==> src/rtl/xor_pattern_sequencer.sv <==
// xor_pattern_sequencer: drives a quad XOR stage through its four truth-table phases and checks its outputs
//   clk      rising-edge clock
//   rst_n    asynchronous active-low reset
//   start    run request, accepted only in IDLE
//   y_in     XOR outputs {y4,y3,y2,y1}
//   op_a     first operands {d1,c1,b1,a1}
//   op_b     second operands {d2,c2,b2,a2}
//   phase    current phase 0..3, 0 outside DRIVE
//   busy     high while driving phases
//   done     one-cycle pulse at end of run
//   pass     last completed run had no mismatch
//   err_mask sticky per-lane mismatch flags
module xor_pattern_sequencer #(
    parameter int LANES         = 4,
    parameter int SETTLE_CYCLES = 2
) (
    input  logic             clk,
    input  logic             rst_n,
    input  logic             start,
    input  logic [LANES-1:0] y_in,
    output logic [LANES-1:0] op_a,
    output logic [LANES-1:0] op_b,
    output logic [1:0]       phase,
    output logic             busy,
    output logic             done,
    output logic             pass,
    output logic [LANES-1:0] err_mask
);
    localparam logic [1:0] S_IDLE  = 2'd0;
    localparam logic [1:0] S_DRIVE = 2'd1;
    localparam logic [1:0] S_DONE  = 2'd2;
    logic [1:0]       state;
    logic [7:0]       cnt;
    logic             last;
    logic [1:0]       nph;
    logic [LANES-1:0] exp_y;
    logic [LANES-1:0] err_next;
    assign last     = cnt == 8'(SETTLE_CYCLES - 1);
    assign nph      = phase + 2'd1;
    // phase bit0 selects op_a, bit1 selects op_b, so the expected XOR is their parity
    assign exp_y    = {LANES{phase[0] ^ phase[1]}};
    assign err_next = err_mask | (y_in ^ exp_y);
    always_ff @(posedge clk or negedge rst_n) begin
        if (!rst_n) begin
            state    <= S_IDLE;
            cnt      <= '0;
            phase    <= '0;
            op_a     <= '0;
            op_b     <= '0;
            busy     <= 1'b0;
            done     <= 1'b0;
            pass     <= 1'b0;
            err_mask <= '0;
        end else begin
            done <= 1'b0;
            case (state)
                S_IDLE: if (start) begin
                    state    <= S_DRIVE;
                    phase    <= '0;
                    cnt      <= '0;
                    err_mask <= '0;
                    pass     <= 1'b0;
                    busy     <= 1'b1;
                    op_a     <= '0;
                    op_b     <= '0;
                end
                S_DRIVE: if (!last) begin
                    cnt <= cnt + 8'd1;
                end else begin
                    err_mask <= err_next;
                    cnt      <= '0;
                    if (phase == 2'd3) begin
                        state <= S_DONE;
                        phase <= '0;
                        busy  <= 1'b0;
                        done  <= 1'b1;
                        pass  <= err_next == '0;
                        op_a  <= '0;
                        op_b  <= '0;
                    end else begin
                        phase <= nph;
                        op_a  <= {LANES{nph[0]}};
                        op_b  <= {LANES{nph[1]}};
                    end
                end
                default: state <= S_IDLE;
            endcase
        end
    end
endmodule

==> config.mk <==
export PLATFORM = ihp-sg13g2
export DESIGN_NAME = xor_pattern_sequencer
export DESIGN_NICKNAME = d
export VERILOG_FILES = /design/src/rtl/xor_pattern_sequencer.sv
export SDC_FILE = /design/constraint.sdc
export NUM_CORES = 1
export LEC_CHECK = 0
export BUFFER_PORTS_ARGS = -buffer_cell sg13g2_buf_2
export CELL_PAD_IN_SITES_DETAIL_PLACEMENT = 1
export CELL_PAD_IN_SITES_GLOBAL_PLACEMENT = 2
export CORE_MARGIN = 22
export CORE_UTILIZATION = 38
export DETAILED_ROUTE_END_ITERATION = 10
export PLACE_DENSITY = 0.95
export SLEW_MARGIN = 20
export SYNTH_ARGS = -nofsm -noshare
export SYNTH_HDL_FRONTEND = slang
export SYNTH_SLANG_ARGS = --single-unit
==> constraint.sdc <==
create_clock -name clk -period 2.2 [get_ports clk]
set_input_delay 0.22 -clock clk [delete_from_list [all_inputs] [get_ports clk]]
set_output_delay 0.22 -clock clk [all_outputs]
set_load 0.005 [all_outputs]
== Word level (Yosys, flattened, before mapping) ==
Cells that the tools add are included.

* Bits in registers: 27
* Bits in latches: 0
* RAM bits: 0
* Bits in read-only memories: 0
* Input bits: 7
* Output and inout bits: 17
* Word-level logic and storage cells: 58
* Memories kept: 0

* Add/sub/neg operators: 2
* $mul: 0
* Div/mod/pow operators: 0
* Magnitude comparators: 0
* Equality and inequality tests: 6
* Shift-type cells: 0
* Muxes and demuxes: 31
* Bitwise logic cells: 3
* Reduce and logical (&&, ||, !) cells: 7

{| class="wikitable"
|+ Operators with widths
! cell !! count
|-
| 2-to-1 mux 4 bit || 6
|-
| case mux 4 bit (2 select lines) || 3
|-
| 2-to-1 mux 8 bit || 2
|-
| case mux 8 bit (2 select lines) || 1
|-
| 2-to-1 mux 2 bit || 6
|-
| 2-to-1 mux 1 bit || 9
|-
| adder 8 x 1 -> 8 bit, second input constant || 1
|-
| equality test 8 x 1 -> 1 bit, second input constant || 1
|-
| case mux 2 bit (2 select lines) || 2
|-
| != test 2 bit, second input constant || 3
|-
| AND reduction 3 bit || 2
|-
| logical NOT 4 bit || 1
|-
| bitwise OR 4 bit || 1
|-
| case mux 1 bit (2 select lines) || 2
|-
| AND reduction 4 bit || 1
|-
| bitwise XOR 4 bit || 1
|-
| adder 2 x 1 -> 2 bit, second input constant || 1
|-
| equality test 2 x 1 -> 1 bit, second input constant || 1
|-
| equality test 2 bit, second input constant || 1
|-
| logical NOT 2 bit || 1
|-
| AND reduction 2 bit || 1
|-
| nonzero test 2 bit || 1
|-
| bitwise XOR 1 bit || 1
|}

== Longest topological paths before layout ==
Gate-level depths: netlist (run 1).

* Depth after elaboration: 7
* Gate-level depth with buffers: 5
* Mapped depth without buffers: 4

== Least setup slack after synthesis (run 1) ==
OpenSTA, ideal clock, no wires.

* Kind: flip-flop to flip-flop
* Start: register cnt[5]
* End: register pass
* Library setup time: 0.122 ns
* Arrival time: 0.902 ns
* Required time: 2.078 ns
* Slack: 1.177 ns
* Stages on the path, launching flop included: 6
* Buffers on the path: 1
* Clock period less this slack: 1.023 ns
* Path through: dfrbpq_1 nor4_2 and3_1 buf_8 and4_2 mux2_1

* Word-level cells in the longest chain between the ends: 3

{| class="wikitable"
|+ RTL lines
! what !! line !! text
|-
| from (decl) || 33 || <nowiki>logic [7:0] cnt;</nowiki>
|-
| from (signal assigned) || 68 || <nowiki>cnt <= cnt + 8'd1;</nowiki>
|-
| equality test 8 x 1 -> 1 bit || 38 || <nowiki>assign last = cnt == 8'(SETTLE_CYCLES - 1);</nowiki>
|-
| != test 2 bit (no line) || - ||
|-
| AND reduction 4 bit (no line) || - ||
|-
| to (signal assigned) || 52 || <nowiki>pass <= 1'b0;</nowiki>
|-
| to (signal assigned) || 62 || <nowiki>pass <= 1'b0;</nowiki>
|-
| to (signal assigned) || 77 || <nowiki>pass <= err_next == '0;</nowiki>
|-
| to (decl) || 26 || <nowiki>output logic pass,</nowiki>
|}

No other way between the ends.
A chain may end at the register's enable or synchronous reset.

== Worst setup path in the final report (run 1) ==
* Start: register cnt[0]
* End: register pass

The elaborated chain is that of the path after synthesis.

==> impl_metrics.yaml, run 1 <==
yosys:
  yosys_warnings: 1
  synth-simple-area-share_pct: 24.1
  synth.avg_cell_area_um2: 17.1
  netlist_top_cells_area: "dfrbpq_1 51%, o21ai_1 5.5%, mux2_1 5.0%, nand2_1 4.4%, nor2_1 3.6%"
  yosys.area_share.xor_xnor_pct: 4.00
  synth-seq-area-share_pct: 51.3
  synth_mux_area_share_pct: 5.00
  synth_nets: 113
  synth_compound_area_share_pct: 8.39
  synth.most_common_cell: "dfrbpq_1"
  ys_seq_elements: 19
  yosysTopAreaCellShare_pct: 51.3
  syn_inst: 106
  synth_top_cell_by_area: "dfrbpq_1"
  synth_comb_area_leader: "simple AND/OR/NAND/NOR gates"
  synth_cell_types: 25
  synth_ff_type: "dfrbpq_1"
  synth_area_mm2: 0.00182
  yosys-top-cells-count: "19 x dfrbpq_1, 11 x nand2_1, 11 x o21ai_1, 9 x nor2_1, 8 x buf_1"
layout:
  final-instance-count-excl-fill: 131
  multi_input_area_um2: 753
  fin_nets: 139
  area_growth_pct: 10.9
  antenna_cells: 0
  register_area_um2: 931
  nFillCells: 343
  layout-drive-gt1-share_pct: 23.7
  final_util_pct: 43.1
route:
  vias: 803
  viasPerCell: 6.13
  antenna_left: 0
  drc: 0
  wl_metal4_um: 21
  dr_wl_metal3_um: 1370
  wire_per_inst_um: 26.0
  routed_wirelength_um: 3410
  drt_iter0_markers: 42
  wl_metal2_um: 2020
  maxUsedRoutingLayer: "Metal4"
  dr.pass1.iters: 3
clock_tree:
  cts.sinks: 19
  post_cts_resized: 0
  postCtsSetupBuffers: 0
  h-tree-depth: 2
  path_clk_slew_ns: 0.06
  root_buffer: "buf_2"
  cts_made_buffers: 5
  cts_tree: "built"
  postCtsHoldBufs: 0
  clock_latency_ns: 0.19
  clock_path_buffers: 2
worst_setup_path:
  cpMaxStageDelayCell: "dfrbpq_1"
  cpLargestDelayFamily: "simple AND/OR/NAND/NOR gates"
  required_ns: 2.27
  r2r_slack_ns: 1.07
  slowest_delay_ns: 0.25
  end_kind: "flop"
  worstPathCellList: "nor2b_1, and3_1, and4_2, mux2_1"
  worst-path-max-fanout: 8
  cp_data_arrival_time_ns: 1.21
  cp.buffers_inverters: 0
  cp-start-kind: "flop"
  criticalPathCategory: "flop to flop"
pwr:
  internal-power_mw: 0.875
  switchingPower_mw: 0.334
  p_seq_share_pct: 60.1
  power.density_mw_per_mm2: 600
  clockPowerShare_pct: 10.0
  irDropWorstVdd_mv: 3.64
  switching_share_pct: 27.6
  p_comb_share_pct: 29.9
  leakagePower_nw: 160
sta:
  drv_fanout: 0
  hold_viol: 0
  finalCriticalPeriod_ns: 1.13
  tightest_slew_ns: 0.289
  slew_viol_final: 0
  max_freq_mhz: 883
  rsz0062_at_grt: "false"
  skew_ns: 0.00738
  max-slew-margin-rel_pct: 88.5
  post-route-period-util_pct: 51.5
  setup-violations-final: 0
  fin_setup_tns_ns: 0
job:
  maxCapViolCount: 0
floorplanning:
  ios: 24
  die_h_um: 113
  rows: 18
  nWellTaps: 0
  start_util_pct: 38.9
  die_area_mm2: 0.0128
  design.core.area_mm2: 0.00467
  die_w_um: 113
global_route:
  antenna_found_initial: 0
  grt_max_degree: 9
  grt-ovfl-total: 0
  grt_usage_pct: 4.04
  grt_pass1_wl_um: 5390
  grt_pass1_vias: 822
placed_design:
  dpl.hpwl_um: 2640
  dp.cells: 125
  place_congestion: 0.468
  io_buffers: 23
min_path:
  hold_class: "primary input to asynchronous set/reset pin"
outcome:
  outcome: "finished, final reports clean"
cell usage in the layout (no fill, tap or decap):
cell / n
a21o_1: 1
and2_1: 5
and3_1: 1
buf_2: 28
nor2_1: 9
xor2_1: 4
xnor2_1: 1
nor4_2: 1
a21oi_1: 2
dfrbpq_1: 19
a22oi_1: 2
nor2b_2: 1
and4_2: 1
buf_1: 6
or3_1: 1
nor2b_1: 2
o21ai_1: 11
inv_1: 6
nand4_1: 2
nand3b_1: 2
nand2_1: 11
mux2_1: 5
and4_1: 2
nand3_1: 6
nor4_1: 2
power groups by stage:
stage                     Sequential, mW  Clock [mW]  Combinational [mW]
after floorplan                    0.724           0               0.232
after detailed placement           0.734           0               0.364
after CTS                          0.727       0.125               0.367
after global routing               0.741       0.139               0.405
after global placement             0.729           0               0.351
final                              0.726       0.121               0.361
worst paths after layout:
| path | startpoint | to | cells past startpoint |
|---|---|---|---|
| worst max-delay path | cnt[0] | pass | 4 |
| worst min-delay path | rst_n | cnt[7] | 1 |
| worst min register to register | busy | busy | 2 |
| min in group clk | y_in[0] | err_mask[0] | 3 |
| worst max register to register | cnt[0] | pass | 4 |
| max in group asynchronous | rst_n | state[1] | 2 |
area by class of cell:
| type | count | share of cell area, % |
|---|---|---|
| flip-flops and latches | 19 | 46.2 |
| repair buffers | 29 | 12.5 |
| clock buffers | 5 | 2.25 |
| inverters | 5 | 1.35 |
| multi-input cells | 72 | 37.4 |
| clock inverters | 1 | 0.270 |
through the flow:
step	cell area, um^2	hold WS (ns)	total power [mW]	setup slack, ns
2_1_floorplan	1820	0.280	0.956	1.18
5_1_grt	2010	0.224	1.28	0.994
4_1_cts	2010	0.237	1.22	1.06
3_3_place_gp	1960	0.288	1.08	1.13
6_report	2010	0.236	1.21	1.07
3_5_place_dp	1960	0.290	1.10	1.08
per-layer routing:
layer | track usage (%) | vias up
Metal1 | - | 422
Metal2 | 11.0 | 375
Metal3 | 5.90 | 6
Metal4 | 0 | 0
Metal5 | 0 | -
registers in the layout, indices dropped and copies added (netlist names):
register	count
phase	2
err_mask	4
done	1
pass	1
state	2
cnt	8
busy	1
logic make-up after synthesis:
group | Yosys count
AOI/OAI and AO/OA | 16
and+or+nand+nor | 46
buffers and inverters | 15
DFF | 19
muxes | 5
xor gates and xnor gates | 5
No activity file was read; power rests on OpenSTA's default activity.
==> run 2, diff against run 1 <==
--- a/config.mk
+++ b/config.mk
@@ -5,13 +5,14 @@
 export SDC_FILE = /design/constraint.sdc
 export NUM_CORES = 1
 export LEC_CHECK = 0
+export ABC_AREA = 1
 export BUFFER_PORTS_ARGS = -buffer_cell sg13g2_buf_2
 export CELL_PAD_IN_SITES_DETAIL_PLACEMENT = 1
 export CELL_PAD_IN_SITES_GLOBAL_PLACEMENT = 2
 export CORE_MARGIN = 22
-export CORE_UTILIZATION = 38
+export CORE_UTILIZATION = 33
 export DETAILED_ROUTE_END_ITERATION = 10
-export PLACE_DENSITY = 0.95
+export PLACE_DENSITY = 0.9
 export SLEW_MARGIN = 20
 export SYNTH_ARGS = -nofsm -noshare
 export SYNTH_HDL_FRONTEND = slang
==> constraint.sdc (replaced) <==
create_clock -name clk -period 1.1 [get_ports clk]
set_input_delay 0.11 -clock clk [delete_from_list [all_inputs] [get_ports clk]]
set_output_delay 0.11 -clock clk [all_outputs]
set_load 0.005 [all_outputs]
==> impl_metrics.yaml, run 2 <==
outcome:
  outcome: "finished, final reports clean"
sta:
  setup-violations-final: 0
  fin_setup_tns_ns: 0
  tightest_slew_ns: 0.306
  max_freq_mhz: 1010
  hold_viol: 0
  post-route-period-util_pct: 89.9
  setup_ws_ns: 0.111
  finalCriticalPeriod_ns: 0.989
  rsz0062_at_grt: "false"
  drv_fanout: 0
  slew_viol_final: 0
  max-slew-margin-rel_pct: 87.8
  skew_ns: 0.00474
global_route:
  metal3_usage_pct: 5.05
  grt_util_metal2_pct: 12.0
  antenna_found_initial: 0
  grt_pass1_wl_um: 5980
  grt-ovfl-total: 0
  use_metal4_pct: 0
  grt_pass1_vias: 894
  grt_usage_pct: 4.04
  grt_max_degree: 9
  busiest_layer: "Metal2"
route:
  wire_per_inst_um: 24.4
  drt_iter0_markers: 25
  viasPerCell: 5.53
  dr.pass1.iters: 4
  routed_wirelength_um: 3680
  vias: 835
  drc: 0
  antenna_left: 0
placed_design:
  io_buffers: 23
  place_congestion: 0.491
  pre_cts_slack_ns: 0.121
  dpl.hpwl_um: 3040
worst_setup_path:
  worstReg2RegStart: "cnt[0]"
  crit_end: "cnt[7]"
  r2r_cells: 9
  r2r_slack_ns: 0.11
  cp-start-kind: "flop"
  cp_data_arrival_time_ns: 1.06
  worst_path_most_repeated_cell: "nand2_2"
  slowest_delay_ns: 0.24
  criticalPathCategory: "flop to flop"
  end_kind: "flop"
  cpMaxStageDelayCell: "dfrbpq_1"
  worstPathCellList: "nand2_2, inv_2, nand2_2, nor2_2, nand2_2, nor2_2, nand2_1, nand3_1, nand2_1"
  cp-startpoint: "cnt[0]"
  worst-path-max-fanout: 4
  required_ns: 1.17
  r2r_end: "cnt[7]"
floorplanning:
  start_util_pct: 34.4
  nWellTaps: 0
  rows: 19
  die_w_um: 118
  die_h_um: 118
  design.core.area_mm2: 0.00531
  ios: 24
  die_area_mm2: 0.0140
clock_tree:
  path_clk_slew_ns: 0.04
  root_buffer: "buf_4"
  cts.sinks: 19
  cts_tree: "built"
  clock_path_buffers: 2
  cts_made_buffers: 5
  clock_latency_ns: 0.19
  h-tree-depth: 2
yosys:
  synth_top_cell_by_area: "dfrbpq_1"
  synth_cell_types: 19
  syn_inst: 126
  ys_seq_elements: 19
  yosys-top-cells-count: "19 x dfrbpq_1, 19 x inv_1, 17 x nand2_1, 11 x nor2_2, 11 x o21ai_1"
  yosys_warnings: 1
  synth_nets: 133
  synth_ff_type: "dfrbpq_1"
  synth-seq-area-share_pct: 50.9
  synth.avg_cell_area_um2: 14.5
  yosysTopAreaCellShare_pct: 50.9
  netlist_top_cells_area: "dfrbpq_1 51%, nand2_1 6.7%, nor2_2 6.5%, inv_1 5.7%, o21ai_1 5.5%"
  synth_area_mm2: 0.00183
job:
  maxCapViolCount: 0
layout:
  fin_nets: 159
  layout-drive-gt1-share_pct: 33.8
  antenna_cells: 0
  regMostFlops: "cnt"
  final_util_pct: 39.3
  final_cell_mix: "23 x buf_2, 20 x inv_1, 18 x dfrbpq_1"
  largest_register_ffs: 8
  reg_top3: "cnt x8, err_mask x4"
  area_growth_pct: 14.2
  nFillCells: 398
  layout_commonest_cell: "buf_2"
pwr:
  power.density_mw_per_mm2: 593
  irDropWorstVdd_mv: 2.14
  leakagePower_nw: 193
min_path:
  hold_class: "primary input to asynchronous set/reset pin"
## run 2: cell types whose count changed after synthesis, sizes merged, moves of 3 or more
| cell | delta |
|---|---|
| a21oi | +6 |
| and2 | -5 |
| and4 | -3 |
| inv | +18 |
| mux2 | -5 |
| nand2 | +12 |
| nor2 | +8 |
| nor4 | -3 |
| xor2 | -3 |
## run 2: through the flow
stage	hold WS [ns]	area, um^2	total power [mW]	std cells
after floorplan	0.207	1830	0.898	126
after global placement	0.287	2010	0.917	145
after detailed placement	0.291	2010	0.918	145
after CTS	0.135	2090	1.25	151
after global routing	0.142	2090	1.28	151
final	0.137	2090	1.24	151
## run 2: critical path, delay by kind of cell, from the launching register on
kind | cells | cell delay, ns
simple gates | 8 | 0.57
flops | 1 | 0.24
buf+inv | 1 | 0.05
## run 2: area by class of cell
class	instances	area, um^2	area share (%)
inverter	23	136	6.52
clock inverter	1	5.44	0.261
multi-input combinational	76	704	33.7
timing repair buffer	27	238	11.4
sequential	19	933	44.7
clock buffer	5	72.6	3.48
## run 2: worst min-delay path by stage
stage,start,to,slack [ns],cells after the start
after CTS,rst_n,pass,0.13,1
after detailed placement,busy,busy,0.29,2
after global routing,rst_n,pass,0.14,1
final,rst_n,pass,0.14,1
after floorplan,rst_n,busy,0.21,0
after global placement,busy,busy,0.29,2
## run 2: repair_timing
action / CTS / global route
hold buffers: 0 / 0
setup buffers: 0 / 0
gates resized for setup: 0 / 1
endpoints found under the setup margin: 0 / 1
endpoints found under the hold margin: 0 / 0
## run 2: metal layers
| metal | vias to the layer above | wire (um) |
|---|---|---|
| Metal1 | 457 | - |
| Metal2 | 374 | 2300 |
| Metal3 | 4 | 1340 |
| Metal4 | 0 | 41 |
| Metal5 | - | 0 |
## run 2: power by group
group / internal [mW] / total (mW) / switching, mW
sequential: 0.880 / 0.880 / 0
combinational: 0.0107 / 0.0278 / 0.0170
clock: 0.170 / 0.330 / 0.160
total: 1.06 / 1.24 / 0.177
## run 2: logic make-up after synthesis
logic type                Yosys count  share of synthesized area, %
and+or+nand+nor                    55                          27.2
buffers and inverters              31                          10.6
AOI/OAI and AO/OA                  20                          10.5
DFF                                19                          50.9
xor gates and xnor gates            1                         0.794
==> run 3, diff against run 2 <==
--- a/config.mk
+++ b/config.mk
@@ -10,9 +10,10 @@
 export CELL_PAD_IN_SITES_DETAIL_PLACEMENT = 1
 export CELL_PAD_IN_SITES_GLOBAL_PLACEMENT = 2
 export CORE_MARGIN = 22
-export CORE_UTILIZATION = 33
+export CORE_UTILIZATION = 35
+export CTS_BUF_LIST = sg13g2_buf_8
 export DETAILED_ROUTE_END_ITERATION = 10
-export PLACE_DENSITY = 0.9
+export PLACE_DENSITY = 0.94
 export SLEW_MARGIN = 20
 export SYNTH_ARGS = -nofsm -noshare
 export SYNTH_HDL_FRONTEND = slang
==> impl_metrics.yaml, run 3 (synthesized netlist as in run 2, its figures left out) <==
pwr:
  leakagePower_nw: 166
  p_total_mw: 1.43
  irDropWorstVdd_mv: 6.53
  power.density_mw_per_mm2: 667
sta:
  hold_viol: 0
  setup-violations-final: 0
  slew_viol_final: 0
  finalCriticalPeriod_ns: 0.972
  post-route-period-util_pct: 88.4
  tightest_slew_ns: 0.274
  drv_fanout: 0
  fin_setup_tns_ns: 0
  skew_ns: 0.00131
  max_freq_mhz: 1030
  max-slew-margin-rel_pct: 89.1
  rsz0062_at_grt: "false"
layout:
  regMostFlops: "cnt"
  reg_top3: "cnt x8, err_mask x4"
  final_util_pct: 43.7
  final_cell_mix: "23 x buf_2, 20 x inv_1, 17 x dfrbpq_1"
  area_growth_pct: 17.0
  nFillCells: 371
  layout_commonest_cell: "buf_2"
  layout-drive-gt1-share_pct: 35.1
  antenna_cells: 0
  design_area_mm2: 0.00214
  fin_nets: 159
  largest_register_ffs: 8
placed_design:
  io_buffers: 23
  dpl.hpwl_um: 3020
  dpl_cell_area_mm2: 0.00201
  place_congestion: 0.517
floorplanning:
  die_w_um: 116
  ios: 24
  die_area_mm2: 0.0135
  start_util_pct: 37.3
  design.core.area_mm2: 0.00490
  nWellTaps: 0
  die_h_um: 116
  rows: 18
worst_setup_path:
  cp.buffers_inverters: 1
  cp_data_arrival_time_ns: 0.99
  cpLargestDelayFamily: "simple AND/OR/NAND/NOR gates"
  end_kind: "flop"
  required_ns: 1.12
  cp-start-kind: "flop"
  worst-path-max-fanout: 4
  worstReg2RegStart: "cnt[1]"
  r2r_end: "cnt[7]"
  r2r_cells: 9
  slowest_delay_ns: 0.21
  cpMaxStageDelayCell: "dfrbpq_1"
  criticalPathCategory: "flop to flop"
  worstPathCellList: "nand2_2, inv_2, nand2_2, nor2_2, nand2_2, nor2_2, nand2_1, nand3_1, nand2_1"
  worst_path_most_repeated_cell: "nand2_2"
  r2r_slack_ns: 0.13
global_route:
  grt_max_degree: 9
  antenna_found_initial: 0
  grt_usage_pct: 3.98
  grt_pass1_vias: 952
  grt_pass1_wl_um: 5930
  grt-ovfl-total: 0
clock_tree:
  cts_made_buffers: 5
  cts_tree: "built"
  path_clk_slew_ns: 0.03
  cts.sinks: 19
  postCtsSetupBuffers: 0
  h-tree-depth: 2
  clock_path_buffers: 2
  clock_latency_ns: 0.14
  root_buffer: "buf_8"
route:
  antenna_left: 0
  drt_iter0_markers: 50
  routed_wirelength_um: 3680
  drc: 0
  wire_per_inst_um: 24.3
  dr.pass1.iters: 4
  vias: 866
  viasPerCell: 5.74
job:
  maxCapViolCount: 0
outcome:
  outcome: "finished, final reports clean"
min_path:
  hold_class: "primary input to asynchronous set/reset pin"
[run 3: cell count changes in the layout (fill, tap and decap cells not counted)]
cell,before,now
buf_8,0,5
dfrbpq_1,18,17
dfrbpq_2,1,2
nand2_2,6,7
buf_4,5,0
nand2_1,17,16
[run 3: final cells by class]
type | instances | area [um^2] | area share, %
clock buffers | 5 | 118 | 5.51
clock inverters | 1 | 5.44 | 0.254
multi-input cells | 76 | 708 | 33.1
inverters | 23 | 136 | 6.36
repair buffers | 27 | 238 | 11.1
flip-flops and latches | 19 | 934 | 43.7
[run 3: worst register-to-register path, stage by stage (launching register included)]
cell and delay, ns:
dfrbpq_1 0.21, nand2_2 0.07, inv_2 0.06, nand2_2 0.06, nor2_2 0.10, nand2_2 0.08, nor2_2 0.08, nand2_1 0.09
nand3_1 0.05, nand2_1 0.06
[run 3: routing by layer]
layer | track usage (%) | wire length (um) | vias to the layer above
Metal1 | - | - | 457
Metal2 | 10.9 | 2090 | 396
Metal3 | 5.70 | 1530 | 13
Metal4 | 0 | 47 | 0
Metal5 | 0 | 0 | -
[run 3: worst max path at each step]
stage	start	endpoint	cells after the start
6_report	cnt[1]	cnt[7]	9
5_1_grt	phase[0]	pass	5
4_1_cts	cnt[0]	cnt[7]	9
3_5_place_dp	cnt[0]	cnt[7]	9
3_3_place_gp	phase[1]	pass	6
2_1_floorplan	phase[0]	pass	6
[run 3: timing repair]
item | in CTS | in global routing
setup endpoints to repair | 0 | 2
hold buffers | 0 | 0
gates resized for setup | 0 | 3
[run 3: power by group]
part | internal (mW) | switching (mW)
sequential | 0.884 | 0
clock | 0.337 | 0.179
combinational | 0.0102 | 0.0169
[run 3: per-stage QoR]
| stage | worst slack [ns] | instances | hold WS (ns) |
|---|---|---|---|
| after floorplan | 0.249 | 126 | 0.207 |
| after global placement | 0.169 | 145 | 0.288 |
| after detailed placement | 0.106 | 145 | 0.307 |
| after CTS | 0.0960 | 151 | 0.169 |
| after global routing | 0.0166 | 151 | 0.176 |
| final | 0.128 | 151 | 0.172 |
